--- config.mk ---
export PLATFORM = asap7
export DESIGN_NAME = rr_slot_arbiter
export DESIGN_NICKNAME = d
export VERILOG_FILES = /design/src/rtl/rr_slot_arbiter_pkg.sv /design/src/rtl/rr_priority_pick.sv /design/src/rtl/rr_slot_arbiter.sv
export SDC_FILE = /design/constraint.sdc
export NUM_CORES = 1
export LEC_CHECK = 0
export BUFFER_PORTS_ARGS = -buffer_cell BUFx4_ASAP7_75t_R
export CORE_MARGIN = 1
export CORE_UTILIZATION = 65
export CORNER = BC
export CTS_BUF_LIST = BUFx8_ASAP7_75t_R BUFx16f_ASAP7_75t_R
export DETAILED_ROUTE_END_ITERATION = 6
export GPL_ROUTABILITY_DRIVEN = 0
export PLACE_DENSITY = 0.88
export SYNTH_ARGS = -nofsm -noshare
export SYNTH_HDL_FRONTEND = slang
export SYNTH_SLANG_ARGS = --single-unit
export TNS_END_PERCENT = 1
--- constraint.sdc ---
# times in ps, capacitances in fF
create_clock -name clk -period 560 [get_ports clk]
set_input_delay 112 -clock clk [delete_from_list [all_inputs] [get_ports clk]]
set_output_delay 112 -clock clk [all_outputs]
set_load 5 [all_outputs]
--- src/rtl/rr_slot_arbiter_pkg.sv ---
// rtl/rr_slot_arbiter_pkg.sv - shared types, widths and pointer helper for the slot arbiter
package rr_slot_arbiter_pkg;

    typedef enum logic {
        IDLE  = 1'b0,
        GRANT = 1'b1
    } arb_state_t;

    localparam int HOLD_CNT_W = 16;

    // Modulo advance of a requester index; wraps from num-1 back to 0.
    function automatic int ptr_inc(input int ptr, input int num);
        return (ptr >= num - 1) ? 0 : ptr + 1;
    endfunction

endpackage

--- src/rtl/rr_priority_pick.sv ---
// rtl/rr_priority_pick.sv - rotate-and-find-first over the eligible vector, starting at start
module rr_priority_pick
    import rr_slot_arbiter_pkg::*;
#(
    parameter int NUM_REQ = 5,
    parameter int PTR_W   = 3
) (
    input  logic [NUM_REQ-1:0] eligible,
    input  logic [PTR_W-1:0]   start,
    output logic               found,
    output logic [PTR_W-1:0]   idx
);

    logic [2*NUM_REQ-1:0] doubled;
    logic [NUM_REQ-1:0]   rotated;
    int                   pos;

    // Bit i of rotated is requester (start + i) mod NUM_REQ.
    assign doubled = {eligible, eligible} >> start;
    assign rotated = doubled[NUM_REQ-1:0];

    always_comb begin
        found = 1'b0;
        idx   = '0;
        pos   = int'(start);
        for (int i = 0; i < NUM_REQ; i++) begin
            if (!found && rotated[i]) begin
                found = 1'b1;
                idx   = PTR_W'(pos);
            end
            pos = ptr_inc(pos, NUM_REQ);
        end
    end

endmodule

--- src/rtl/rr_slot_arbiter.sv ---
// rtl/rr_slot_arbiter.sv - round-robin arbiter with per-grant hold limit and one-hot select
module rr_slot_arbiter
    import rr_slot_arbiter_pkg::*;
#(
    parameter int  NUM_REQ  = 5,
    parameter int  MAX_HOLD = 8,
    localparam int PTR_W    = $clog2(NUM_REQ)
) (
    input  logic               clk,
    input  logic               reset,
    input  logic [NUM_REQ-1:0] req,
    input  logic [NUM_REQ-1:0] enable_mask,
    output logic [NUM_REQ-1:0] gnt,
    output logic               gnt_valid,
    output logic [PTR_W-1:0]   gnt_id,
    output logic               preempt,
    output logic [PTR_W-1:0]   next_ptr
);

    localparam logic [HOLD_CNT_W-1:0] HOLD_LIMIT = HOLD_CNT_W'(MAX_HOLD);

    arb_state_t            state;
    logic [HOLD_CNT_W-1:0] hold_cnt;
    logic                  pick_found;
    logic [PTR_W-1:0]      pick_idx;
    logic                  owner_active;
    logic [PTR_W-1:0]      after_owner;

    rr_priority_pick #(
        .NUM_REQ (NUM_REQ),
        .PTR_W   (PTR_W)
    ) u_pick (
        .eligible (req & enable_mask),
        .start    (next_ptr),
        .found    (pick_found),
        .idx      (pick_idx)
    );

    assign owner_active = req[gnt_id] & enable_mask[gnt_id];
    assign after_owner  = PTR_W'(ptr_inc(int'(gnt_id), NUM_REQ));
    assign gnt_valid    = |gnt;

    always_ff @(posedge clk or negedge reset) begin
        if (!reset) begin
            state    <= IDLE;
            gnt      <= '0;
            gnt_id   <= '0;
            preempt  <= 1'b0;
            next_ptr <= '0;
            hold_cnt <= '0;
        end else begin
            preempt <= 1'b0;
            if (state == IDLE) begin
                if (pick_found) begin
                    state    <= GRANT;
                    gnt      <= NUM_REQ'(1) << pick_idx;
                    gnt_id   <= pick_idx;
                    hold_cnt <= HOLD_CNT_W'(1);
                end
            end else begin
                // Owner dropping out wins over the hold limit, so preempt only marks a forced release.
                if (!owner_active) begin
                    state    <= IDLE;
                    gnt      <= '0;
                    hold_cnt <= '0;
                    next_ptr <= after_owner;
                end else if (MAX_HOLD != 0 && hold_cnt == HOLD_LIMIT) begin
                    state    <= IDLE;
                    gnt      <= '0;
                    hold_cnt <= '0;
                    next_ptr <= after_owner;
                    preempt  <= 1'b1;
                end else if (hold_cnt != '1) begin
                    hold_cnt <= hold_cnt + 1'b1;
                end
            end
        end
    end

endmodule

--- asap7_excerpts/config.mk ---
# Some lines of asap7/config.mk
# The design's config.mk overrides what is set with ?=.
export DONT_USE_CELLS          = *x1p*_ASAP7* *xp*_ASAP7*
export DONT_USE_CELLS          += SDF* ICG*
export IO_PLACER_H             ?= M4
export IO_PLACER_V             ?= M5
export PLACE_DENSITY ?= 0.60
export MIN_ROUTING_LAYER       ?= M2
export MIN_CLK_ROUTING_LAYER   ?= M4
export MAX_ROUTING_LAYER       ?= M7
--- asap7_excerpts/tech.lef ---
# Some lines of asap7/lef/asap7_tech_1x_201209.lef
LAYER M1
  TYPE ROUTING ;
  DIRECTION VERTICAL ;
  PITCH 0.036 ;
  WIDTH 0.018 ;
END M1
LAYER M2
  TYPE ROUTING ;
  DIRECTION HORIZONTAL ;
  WIDTH 0.018 ;
  PITCH 0.045 0.036 ;
END M2
LAYER M3
  TYPE ROUTING ;
  DIRECTION VERTICAL ;
  PITCH 0.036 ;
  WIDTH 0.018 ;
END M3
LAYER M4
  TYPE ROUTING ;
  DIRECTION HORIZONTAL ;
  PITCH 0.048 ;
  WIDTH 0.024 ;
END M4
LAYER M5
  TYPE ROUTING ;
  DIRECTION VERTICAL ;
  PITCH 0.048 ;
  WIDTH 0.024 ;
END M5
LAYER M6
  TYPE ROUTING ;
  DIRECTION HORIZONTAL ;
  PITCH 0.064 ;
  WIDTH 0.032 ;
END M6
LAYER M7
  TYPE ROUTING ;
  DIRECTION VERTICAL ;
  PITCH 0.064 ;
  WIDTH 0.032 ;
  TYPE ROUTING ;
  DIRECTION VERTICAL ;
END M7
# Some lines of asap7/lef/asap7sc7p5t_28_R_1x_220121a.lef
SITE asap7sc7p5t
  CLASS CORE ;
  SIZE 0.054 BY 0.270 ;
END asap7sc7p5t
--- asap7_excerpts/setRC.tcl ---
# Some lines of asap7/setRC.tcl
# Resistance in kohm and capacitance in fF, per um of wire. Final timing uses extracted values instead.
set_layer_rc -layer M2 -resistance 4.62311E-02 -capacitance 1.84542E-01
set_layer_rc -layer M3 -resistance 3.63251E-02 -capacitance 1.53955E-01
set_layer_rc -layer M4 -resistance 2.03083E-02 -capacitance 1.89434E-01
set_layer_rc -layer M5 -resistance 1.93005E-02 -capacitance 1.71593E-01
set_layer_rc -layer M6 -resistance 1.18619E-02 -capacitance 1.76146E-01
set_layer_rc -layer M7 -resistance 1.25311E-02 -capacitance 1.47030E-01
set_wire_rc -signal -resistance 3.23151E-02 -capacitance 1.73323E-01
set_wire_rc -clock -resistance 5.13971E-02 -capacitance 1.44549E-01
--- asap7_excerpts/cells.lib ---
/* Excerpt of the cell library that the flow read, with its values unchanged. Cells: for some kinds
   of gate, the type with the most instances after synthesis (run 1). Some cells of the worst setup
   path after layout (run 1) are included. Delay tables are given for some arcs of that path, cut to
   the rows and columns near its slews and loads. Of an arc's conditions, only those that set its
   delay on the path are kept. All files have the units and conditions of the first. Other cells,
   attributes and tables are omitted. */
/* asap7/lib/NLDM/asap7sc7p5t_INVBUF_RVT_FF_nldm_220122.lib.gz */
library (asap7sc7p5t_INVBUF_RVT_FF_nldm_211120) {
  delay_model : table_lookup;
  capacitive_load_unit (1,ff);
  leakage_power_unit : "1pW";
  time_unit : "1ps";
  voltage_unit : "1V";
  nom_temperature : 0;
  nom_voltage : 0.77;
  operating_conditions (PVT_0P77V_0C) {
    process : 1;
    temperature : 0;
    voltage : 0.77;
  }
  lu_table_template (delay_template_7x7_x1) {
    variable_1 : input_net_transition;
    variable_2 : total_output_net_capacitance;
  }
  cell (INVx1_ASAP7_75t_R) {
    area : 0.04374;
    leakage_power () {
      value : 32.6162;
    }
    pin (Y) {
      direction : output;
      function : "!A";
      timing () {
        related_pin : "A";
        timing_sense : negative_unate;
        timing_type : combinational;
        cell_fall (delay_template_7x7_x1) {
          index_1 ("80, 160");
          index_2 ("5.76, 11.52, 23.04");
          values ( \
            "35.6269, 53.035, 80.1167", \
            "45.8437, 69.4384, 104.651" \
          );
        }
      }
    }
    pin (A) {
      direction : input;
      capacitance : 0.683716;
    }
  }
}
/* asap7/lib/NLDM/asap7sc7p5t_OA_RVT_FF_nldm_211120.lib.gz */
library (asap7sc7p5t_OA_RVT_FF_nldm_211120) {
  lu_table_template (delay_template_7x7_x1) {
    variable_1 : input_net_transition;
    variable_2 : total_output_net_capacitance;
  }
  cell (OA211x2_ASAP7_75t_R) {
    area : 0.11664;
    leakage_power () {
      value : 109.87;
    }
    pin (Y) {
      direction : output;
      function : "(A1 * B * C) + (A2 * B * C)";
    }
    pin (A1) {
      direction : input;
      capacitance : 0.541166;
    }
    pin (A2) {
      direction : input;
      capacitance : 0.570419;
    }
    pin (B) {
      direction : input;
      capacitance : 0.437017;
    }
    pin (C) {
      direction : input;
      capacitance : 0.447261;
    }
  }
  cell (OAI22x1_ASAP7_75t_R) {
    area : 0.1458;
    pin (Y) {
      direction : output;
      function : "(!A1 * !A2) + (!B1 * !B2)";
      timing () {
        related_pin : "B1";
        timing_sense : negative_unate;
        timing_type : combinational;
        when : "(A1 * A2 * !B2)";
        cell_rise (delay_template_7x7_x1) {
          index_1 ("10, 20");
          index_2 ("0.72, 1.44, 2.88");
          values ( \
            "10.254, 12.1332, 15.8606", \
            "12.2839, 14.3653, 18.1812" \
          );
        }
      }
    }
    pin (A1) {
      direction : input;
      capacitance : 1.19764;
    }
    pin (A2) {
      direction : input;
      capacitance : 1.33519;
    }
    pin (B1) {
      direction : input;
      capacitance : 1.10439;
    }
    pin (B2) {
      direction : input;
      capacitance : 1.24926;
    }
  }
}
/* asap7/lib/NLDM/asap7sc7p5t_SIMPLE_RVT_FF_nldm_211120.lib.gz */
library (asap7sc7p5t_SIMPLE_RVT_FF_nldm_250407) {
  lu_table_template (delay_template_7x7) {
    variable_1 : input_net_transition;
    variable_2 : total_output_net_capacitance;
  }
  cell (AND3x1_ASAP7_75t_R) {
    area : 0.08748;
    cell_leakage_power : 64.4823;
    leakage_power () {
      value : 64.4823;
    }
    pin (Y) {
      direction : output;
      function : "(A * B * C)";
    }
    pin (A) {
      direction : input;
      capacitance : 0.653322;
    }
    pin (B) {
      direction : input;
      capacitance : 0.612447;
    }
    pin (C) {
      direction : input;
      capacitance : 0.645417;
    }
  }
  cell (AND4x1_ASAP7_75t_R) {
    area : 0.10206;
    pin (Y) {
      direction : output;
      function : "(A * B * C * D)";
      timing () {
        related_pin : "A";
        timing_sense : positive_unate;
        timing_type : combinational;
        cell_fall (delay_template_7x7) {
          index_1 ("80, 160");
          index_2 ("2.88, 5.76");
          values ( \
            "27.9865, 34.8334", \
            "33.8554, 40.8572" \
          );
        }
      }
    }
    pin (A) {
      direction : input;
      capacitance : 0.65759;
    }
    pin (B) {
      direction : input;
      capacitance : 0.613859;
    }
    pin (C) {
      direction : input;
      capacitance : 0.612111;
    }
    pin (D) {
      direction : input;
      capacitance : 0.630056;
    }
  }
  cell (OR4x1_ASAP7_75t_R) {
    area : 0.10206;
    pin (Y) {
      direction : output;
      function : "(A) + (B) + (C) + (D)";
      timing () {
        related_pin : "B";
        timing_sense : positive_unate;
        timing_type : combinational;
        cell_fall (delay_template_7x7) {
          index_1 ("10, 20");
          index_2 ("5.76, 11.52, 23.04");
          values ( \
            "40.1823, 54.3012, 81.2437", \
            "42.3257, 56.4516, 83.3903" \
          );
        }
      }
    }
    pin (A) {
      direction : input;
      capacitance : 0.65693;
    }
    pin (B) {
      direction : input;
      capacitance : 0.613645;
    }
    pin (C) {
      direction : input;
      capacitance : 0.612334;
    }
    pin (D) {
      direction : input;
      capacitance : 0.630443;
    }
  }
}
/* asap7/lib/NLDM/asap7sc7p5t_SEQ_RVT_FF_nldm_220123.lib */
library (asap7sc7p5t_SEQ_RVT_FF_nldm_220123) {
  lu_table_template (delay_template_7x7) {
    variable_1 : input_net_transition;
    variable_2 : total_output_net_capacitance;
  }
  cell (DFFASRHQNx1_ASAP7_75t_R) {
    area : 0.37908;
    leakage_power () {
      value : 190.671;
    }
    pin (QN) {
      direction : output;
      function : "IQN";
      timing () {
        related_pin : "CLK";
        timing_sense : non_unate;
        timing_type : rising_edge;
        cell_rise (delay_template_7x7) {
          index_1 ("10, 20");
          index_2 ("11.52, 23.04");
          values ( \
            "74.0094, 104.727", \
            "76.7139, 107.432" \
          );
        }
      }
    }
    pin (CLK) {
      direction : input;
      capacitance : 0.503152;
    }
    pin (D) {
      direction : input;
      capacitance : 0.623429;
    }
    pin (RESETN) {
      direction : input;
      capacitance : 0.802909;
    }
    pin (SETN) {
      direction : input;
      capacitance : 1.16446;
    }
    ff (IQN,IQNN) {
      clear : "!SETN";
      clocked_on : "CLK";
      next_state : "!D";
      preset : "!RESETN";
    }
  }
}
== Cells and area after synthesis (run 1), for the excerpt's cell types ==
{| class="wikitable"
|+ Cells by type
! library cell !! number !! area of all instances (µm²)
|-
| DFFASRHQNx1 || 29 || 10.993
|-
| INVx1 || 29 || 1.268
|-
| OA211x2 || 16 || 1.866
|-
| AND3x1 || 15 || 1.312
|-
| AND4x1 || 13 || 1.327
|-
| OAI22x1 || 10 || 1.458
|-
| OR4x1 || 4 || 0.408
|-
| types not in the excerpt (32) || 145 || 16.330
|-
| total || 261 || 34.963
|}

== Worst setup path after layout (run 1), arc by arc ==
Loads are pin plus wire capacitance. Wire resistance can move a delay away from a plain table lookup.

* Path type: flip-flop to flip-flop
* Clock arrival at the launching flip-flop: 36.2 ps

{| class="wikitable"
|+ Arcs
! library cell !! arc !! edge in and out !! input wire delay (ps) !! input slew (ps) !! load capacitance (fF) !! cell delay (ps) !! arrival at the output (ps)
|-
| DFFASRHQNx1 || CLK to QN || rise to rise || 0.0 || 11.7 || 16.95 || 88.1 || 124.3
|-
| INVx1 || A to Y || rise to fall || 1.3 || 112.3 || 12.77 || 62.3 || 187.9
|-
| AND4x1 || A to Y || fall to fall || 1.0 || 86.8 || 4.39 || 32.0 || 220.8
|-
| OA31x2 || A1 to Y || fall to fall || 0.1 || 25.9 || 3.29 || 23.4 || 244.4
|-
| OR3x1 || A to Y || fall to fall || 0.3 || 16.0 || 2.06 || 25.2 || 269.9
|-
| OR4x1 || B to Y || fall to fall || 0.2 || 15.6 || 10.60 || 52.8 || 322.9
|-
| OA211x2 || C to Y || fall to fall || 1.0 || 61.1 || 1.38 || 45.2 || 369.1
|-
| OAI22x1 || B1 to Y || fall to rise || 0.1 || 12.2 || 0.89 || 11.1 || 380.4
|}

* Arrival: 380.5 ps
* Data required time: 580.9 ps
* Setup slack: 200.5 ps

==> flow_summary.yaml, run 1 <==
outcome:
  status: "completed"
place:
  dp.cells: 347
  io_buffers: 24
  placed_cell_area_sq_um: 38.7
  dp_hpwl_microns: 474
critical_path:
  end_kind: "register"
  crit_type: "reg2reg"
  slowest_delay_ps: 88
  cp.arrival_ps: 380
  critPathMaxFanout: 18
  cp.required_ps: 581
  worstPathCellList: "INVx1 -> AND4x1 -> OA31x2 -> OR3x1 -> OR4x1 -> OA211x2 -> OAI22x1"
  crit_slowest_cell: "DFFASRHQNx1"
  start_kind: "register"
global_routing:
  grt_max_degree: 30
  globalRouteOverflowTotal: 0
  grt_pass1_vias: 2301
  track_usage_pct: 8.87
  grt_pass1_wl_microns: 1020
logic_synthesis:
  synthesis.area_sq_um: 35.0
  synth_area_leader_cell: "DFFASRHQNx1"
  ys_seq_area_share_pct: 31.4
  synthDistinctLibCells: 39
  netlist_instances: 261
  synth_top_area_share_pct: 31.4
  ys_top_cells_by_area: "DFFASRHQNx1 31%, OA211x2 5.3%, OAI22x1 4.2%"
  yosys_warnings: 1
  async_flop_share_pct: 100
  ys.flop_type: "DFFASRHQNx1"
  avgSynthCellArea_sq_um: 0.134
  synth_common_cells: "29 x DFFASRHQNx1, 29 x INVx1, 16 x OA211x2, 15 x AND3x1, 15 x NAND2x1"
  synth_seq_cells: 29
clock_network:
  cts_root_buf: "BUFx8"
  cts.sinks: 29
  hold_buffers: 0
  clk_pin_slew_ps: 12
  post-cts-setup-buffers: 0
  clk_latency_ps: 36
  numCtsBuffers: 5
  clock_path_buffers: 2
  cts_tree: "built"
  ctsResizeCount: 0
  h-tree-depth: 2
route:
  viasPerCell: 7.50
  remaining_drc_errors: 0
  ant_nets: 0
  m2_length_microns: 230
  first_pass_iters: 3
  post_drt_wl_per_cell_microns: 1.74
  wl_m4_microns: 67
  drtIter0Drc: 54
  vias: 2661
  wl_microns: 619
  wl_m3_microns: 312
job:
  maxCapViolCount: 0
timing:
  fin_crit_ps: 360
  clock_skew_ps: 2.52
  holdWs_ps: 43.1
  max_freq_mhz: 2780
  finalMaxSlewViolations: 0
  report.final.hold_viol_count: 0
  worst_pin_slew_ps: 129
  slew_headroom_pct: 59.6
  tns_ps: 0
  finalCritPeriodShare_pct: 64.2
  setup_violations: 0
  rsz0062_at_grt: "false"
cells_and_area:
  instances_no_fill: 355
  area_delta_synth_final_pct: 13.7
  drive_gt1_share_pct: 29.4
  stdcell_area_sq_um: 39.7
  diodes: 0
  fin_nets: 314
floorplan:
  initial_core_util_pct: 68.3
  die_h_microns: 9.33
  ioPinCount: 25
  die_area_sq_um: 87.1
  dieWidth_microns: 9.33
  core.rowCount: 26
  core_region_area_sq_um: 51.2
power_and_ir_drop:
  p_leak_nw: 19.8
  power.density_nw_per_um2: 15600
  ir_drop_uv: 3890
  totalPowerFinal_uw: 620
hold_path:
  holdCritPathClass: "reg2reg"
## cells by family after synthesis
group,Yosys count,share of synthesized area [%]
simple gates,99,27.4
compound gates,82,32.1
buf+inv,48,8.05
flops,29,31.4
xor+xnor,2,0.917
other cells,1,0.125
## area by class of cell
type,count,area [sq um]
multi-input cells,183,21.1
well taps,52,1.52
repair buffers,24,2.45
flip-flops and latches,29,11.0
fillers,273,11.4
clock buffers,5,0.875
tie cells,29,1.27
clock inverters,3,0.204
inverters,30,1.33
## power breakdown
| part | internal (mW) | switching [mW] |
|---|---|---|
| clock | 0.0425 | 0.0320 |
| combinational | 0.194 | 0.218 |
| sequential | 0.0846 | 0.0488 |
## through the flow
step | setup slack [ps] | util, %
2_1_floorplan | 245 | -
3_3_place_gp | 211 | 75.6
3_5_place_dp | 206 | 75.6
4_1_cts | 205 | 77.7
5_1_grt | 191 | 77.7
6_report | 200 | 77.7
## worst max-delay path, delay by kind of cell (launching register included)
family          cells  cell delay, ps
compound gates      3              80
flops               1              88
simple gates        3             110
buf+inv             1              62
## routing by layer
| metal | up-vias | GRT usage, % | part of all wire [%] |
|---|---|---|---|
| M6 | 0 | 0 | 0 |
| M2 | 1461 | 20.6 | 37 |
| M4 | 15 | 2.91 | 11 |
| M1 | 1026 | - | - |
| M7 | - | 0 | 0 |
| M5 | 0 | 1.86 | 1.5 |
| M3 | 159 | 17.7 | 50 |
## state kept, by name, summed over array words and instances, names as in the netlist
name and count:
next_ptr 3, gnt_id 3, state 1, preempt 1, gnt 5, hold_cnt 16
## worst paths after layout
kind,startpoint,to,slack [ps],cells past startpoint
worst max-delay path,next_ptr[0],hold_cnt[8],200,7
worst min-delay path,hold_cnt[6],hold_cnt[6],43,1
worst max register to register,next_ptr[0],hold_cnt[8],200,7
worst min register to register,hold_cnt[6],hold_cnt[6],43,1
max in group asynchronous,reset,gnt[4],460,1
min in group asynchronous,reset,next_ptr[0],84,1
## cell usage in the layout, fill, tap and decap left out, types with 2 or more instances in the layout
master,n
AND5x1,6
OA31x2,4
OR5x1,2
OR3x1,11
TIEHIx1,29
NAND2x1,15
OAI22x1,10
INVx1,29
AOI211x1,2
AOI221x1,2
BUFx4,24
DFFASRHQNx1,29
AOI21x1,8
AO32x1,4
OR4x2,2
NOR3x1,4
AO31x2,5
AO221x1,4
OA21x2,7
OA211x2,16
OR4x1,4
AND4x1,13
AND2x2,13
OR2x2,3
AO21x1,11
INVx2,3
AND3x1,15
NOR2x1,10
BUFx8,5
AO211x2,2
OAI21x1,4
Power figures use the tool's default switching activity.
==> run 2, diff against run 1 <==
Settings changed: CORE_UTILIZATION 65 to 54, PLACE_DENSITY 0.88 to 0.78.
Clock period 560 ps to 320 ps, I/O delays scaled along.
==> run 2 against run 1 <==
  * Global-route usage down 0.74 points
  * Sequential share of layout area down 0.77 points
  * Fmax up 18%
  * Clock-buffer cell count up 2
==> flow_summary.yaml, run 2 (synthesis results as in run 1) <==
power_and_ir_drop:
  ir_drop_uv: 6340
  p_switching_uw: 527
  power.internal_uw: 607
  p_leak_nw: 20.7
  clockPowerShare_pct: 13.3
  seq_power_share_pct: 17.1
  power_frac_comb_pct: 69.7
  switching_share_pct: 46.5
  totalPowerFinal_mw: 1.13
  power.density_nw_per_um2: 27700
route:
  post_drt_wl_per_cell_microns: 1.75
  remaining_drc_errors: 0
  wl_microns: 644
  viasPerCell: 7.43
  drtIter0Drc: 78
  first_pass_iters: 3
  vias: 2742
  ant_nets: 0
timing:
  rsz0062_at_grt: "false"
  worst_pin_slew_ps: 75.6
  tns_ps: 0
  fin_crit_ps: 305
  setup_violations: 0
  finalMaxSlewViolations: 0
  clock_skew_ps: 1.65
  finalCritPeriodShare_pct: 95.2
  max_freq_mhz: 3280
  slew_headroom_pct: 76.4
  report.final.hold_viol_count: 0
floorplan:
  die_area_sq_um: 101
  core_region_area_sq_um: 62.6
  core.rowCount: 29
  ioPinCount: 25
  die_h_microns: 10.0
  dieWidth_microns: 10.0
  initial_core_util_pct: 55.9
clock_network:
  clock_path_buffers: 2
  ctsResizeCount: 0
  hold_buffers: 0
  numCtsBuffers: 5
  h-tree-depth: 2
  cts_tree: "built"
  clk_latency_ps: 35
  cts.sinks: 29
  post-cts-setup-buffers: 0
  clk_pin_slew_ps: 10
  cts_root_buf: "BUFx8"
cells_and_area:
  layout_common_cells: "29 x INVx1, 29 x DFFASRHQNx1, 29 x TIEHIx1, 24 x BUFx4, 16 x OA211x2"
  top_regs: "hold_cnt x16, gnt x5"
  diodes: 0
  area_delta_synth_final_pct: 16.9
  stdcell_area_sq_um: 40.9
  top_register: "hold_cnt"
  drive_gt1_share_pct: 31.2
  nFillCells: 349
  fin_nets: 322
  largest_register_ffs: 16
  final_util_pct: 65.3
hold_path:
  holdCritPathClass: "in2async"
critical_path:
  worstPathCellList: "INVx2 -> AO21x1 -> AO221x1 -> OR3x1 -> OR4x1 -> OA211x2 -> OAI22x1"
  slowest_delay_ps: 64
  cp.arrival_ps: 325
  crit_slowest_cell: "DFFASRHQNx1"
  crit_type: "reg2reg"
  critPathMaxFanout: 17
  cp.required_ps: 341
  end_kind: "register"
  start_kind: "register"
job:
  maxCapViolCount: 0
place:
  io_buffers: 24
  placed_cell_area_sq_um: 39.6
  dp_hpwl_microns: 492
global_routing:
  grt_max_degree: 30
  grt_pass1_vias: 2480
  track_usage_pct: 8.13
  globalRouteOverflowTotal: 0
  grt_pass1_wl_microns: 1070
outcome:
  status: "completed"
-- run 2: cell types whose count changed in the layout (fill, tap and decap cells not counted) --
cell    previous run  this run
BUFx6f             0         1
BUFx8              5         7
INVx4              1         0
BUFx3              0         7
INVx2              3         2
-- run 2: power by group through the flow --
stage / registers [mW] / logic (mW) / clock network, mW
floorplan: 0.168 / 0.710 / 0
global placement: 0.195 / 0.781 / 0
detailed placement: 0.195 / 0.788 / 0
CTS: 0.193 / 0.789 / 0.151
global route: 0.196 / 0.821 / 0.156
finish: 0.193 / 0.790 / 0.150
-- run 2: worst max-delay path, delay by kind of cell (launching register included) --
kind            cells  cell delay [ps]
compound gates      4              116
buf+inv             1               26
flops               1               64
simple gates        2               78
-- run 2: final cells by class --
cell class	instances	area [sq um]	share of cell area (%)
Clock inverter	1	0.0583	0.143
Multi-Input combinational cell	183	21.1	51.6
Inverter	30	1.33	3.25
Tap cell	58	1.69	4.14
Clock buffer	7	1.22	3.00
Sequential cell	29	11.0	26.9
Tie cell	29	1.27	3.10
Timing Repair Buffer	32	3.21	7.85
-- run 2: path summary, 6_finish.rpt --
path                             startpoint            to  slack (ps)  cells after the start
worst max-delay path            next_ptr[1]  hold_cnt[11]          15                      7
max in group asynchronous             reset        gnt[1]         268                      1
min in group clk                hold_cnt[6]   hold_cnt[6]          43                      1
worst min register to register  hold_cnt[6]   hold_cnt[6]          43                      1
worst min-delay path                  reset   hold_cnt[5]          37                      1
worst max register to register  next_ptr[1]  hold_cnt[11]          15                      7
-- run 2: per-layer routing --
layer	global-route usage, %	routed length, microns
M6	0	0
M5	1.62	12
M7	0	0
M2	18.7	244
M3	16.5	323
M4	2.61	64
-- run 2: stage by stage --
step | worst slack [ps] | std cells | hold WS (ps)
final | 15.4 | 369 | 37.3
after CTS | 18.4 | 369 | 38.5
after global placement | 20.0 | 361 | 42.8
after floorplan | 38.2 | 289 | 40.8
after global routing | 9.41 | 369 | 38.3
after detailed placement | 18.7 | 361 | 43.4
==> run 3, diff against run 2 <==
Settings changed: CORE_UTILIZATION 54 to 65, CTS_BUF_LIST BUFx8_ASAP7_75t_R BUFx16f_ASAP7_75t_R to BUFx2_ASAP7_75t_R BUFx4_ASAP7_75t_R BUFx8_ASAP7_75t_R, PLACE_DENSITY 0.78 to 0.88.
Clock period 320 ps to 362 ps, I/O delays scaled along.
==> run 3 against run 2 <==
  * Fmax up 0.42%
  * Die area down 14%
  * Utilization up 12 points
  * Critical path depth up 1
  * Clock power down 47%
  * Sequential cell count unchanged
  * Largest cell class unchanged
  * Design area down 2.9%
==> flow_summary.yaml, run 3 (synthesis results as in run 1) <==
clock_network:
  hold_buffers: 0
  cts_tree: "built"
  ctsResizeCount: 0
  clock_path_buffers: 2
  post-cts-setup-buffers: 0
  clk_latency_ps: 38
  numCtsBuffers: 5
  cts.sinks: 29
  cts_root_buf: "BUFx2"
  clk_pin_slew_ps: 24
  h-tree-depth: 2
cells_and_area:
  diodes: 0
  drive_gt1_share_pct: 30.3
  top_register: "hold_cnt"
  largest_register_ffs: 16
  area_delta_synth_final_pct: 13.6
  fin_nets: 318
  final_util_pct: 77.6
  top_regs: "hold_cnt x16, gnt x5"
  layout_common_cells: "29 x INVx1, 29 x DFFASRHQNx1, 29 x TIEHIx1, 24 x BUFx4, 16 x OA211x2"
timing:
  clock_skew_ps: 3.98
  finalMaxSlewViolations: 0
  rsz0062_at_grt: "false"
  slew_headroom_pct: 74.3
  fin_crit_ps: 303
  max_freq_mhz: 3300
  tns_ps: 0
  report.final.hold_viol_count: 0
  worst_pin_slew_ps: 82.4
  setup_violations: 0
  finalCritPeriodShare_pct: 83.8
floorplan:
  core.rowCount: 26
  dieWidth_microns: 9.33
  die_h_microns: 9.33
  initial_core_util_pct: 68.3
  core_region_area_sq_um: 51.2
  die_area_sq_um: 87.1
  ioPinCount: 25
global_routing:
  globalRouteOverflowTotal: 0
  grt_pass1_vias: 2333
  grt_max_degree: 30
  track_usage_pct: 9.00
  grt_pass1_wl_microns: 1030
place:
  dp_hpwl_microns: 487
  io_buffers: 24
route:
  wl_m4_microns: 59
  ant_nets: 0
  first_pass_iters: 3
  dr.max_layer_used: "M5"
  wl_m3_microns: 317
  vias: 2603
  m2_length_microns: 232
  post_drt_wl_per_cell_microns: 1.72
  viasPerCell: 7.25
  wl_microns: 617
  remaining_drc_errors: 0
  drtIter0Drc: 71
power_and_ir_drop:
  p_leak_nw: 19.7
  power.density_nw_per_um2: 23400
  totalPowerFinal_uw: 931
  ir_drop_uv: 5830
outcome:
  status: "completed"
critical_path:
  critPathMaxFanout: 17
  timing.rr.end: "hold_cnt[14]"
  worstReg2RegStart: "next_ptr[0]"
  end_kind: "register"
  crit_type: "reg2reg"
  reg2reg_slack_ps: 59
  reg2reg_depth: 8
  start_kind: "register"
  cp.arrival_ps: 326
  cp.required_ps: 385
job:
  maxCapViolCount: 0
hold_path:
  holdCritPathClass: "in2async"
==> run 3: area by class of cell <==
type	instances	area (sq um)
inverters	30	1.33
well taps	52	1.52
repair buffers	28	2.80
clock buffers	6	0.539
clock inverters	2	0.160
multi-input cells	183	21.1
tie cells	29	1.27
fillers	267	11.5
flip-flops and latches	29	11.0
==> run 3: worst max-delay path by stage <==
stage / from / endpoint / slack (ps)
2_1_floorplan: hold_cnt[1] / hold_cnt[9] / 80
3_3_place_gp: req[4] / hold_cnt[8] / 55
3_5_place_dp: req[4] / hold_cnt[8] / 55
4_1_cts: next_ptr[0] / hold_cnt[14] / 63
5_1_grt: next_ptr[0] / hold_cnt[1] / 53
6_report: next_ptr[0] / hold_cnt[14] / 59
==> run 3: power by group <==
group | leakage (nW) | internal, mW | switching [mW]
registers | 3.06 | 0.130 | 0.0393
logic | 16.2 | 0.305 | 0.377
clock network | 0.484 | 0.0341 | 0.0455
total | 19.7 | 0.469 | 0.462
==> run 3: critical path: stages, from the launching register on <==
cell,delay [ps]
DFFASRHQNx1,51
BUFx3,30
NOR2x1,23
AND2x2,25
OA31x2,22
OR3x1,24
OR4x1,52
OA211x2,46
OAI22x1,10
==> run 3: routing by layer <==
layer | GRT usage [%] | vias to the layer above
M7 | 0 | -
M6 | 0 | 0
M5 | 1.76 | 0
M4 | 2.91 | 13
M3 | 18.3 | 129
M2 | 20.8 | 1427
M1 | - | 1034
==> run 3: per-stage QoR <==
| step | setup slack (ps) | cells | instance area, sq um | hold WS (ps) |
|---|---|---|---|---|
| after floorplan | 80.2 | 289 | 36.2 | 40.8 |
| after global placement | 55.1 | 351 | 39.0 | 43.1 |
| after detailed placement | 54.7 | 351 | 39.0 | 43.1 |
| after CTS | 62.5 | 359 | 39.7 | 40.7 |
| after global routing | 52.7 | 359 | 39.7 | 39.0 |
| final | 58.7 | 359 | 39.7 | 40.1 |
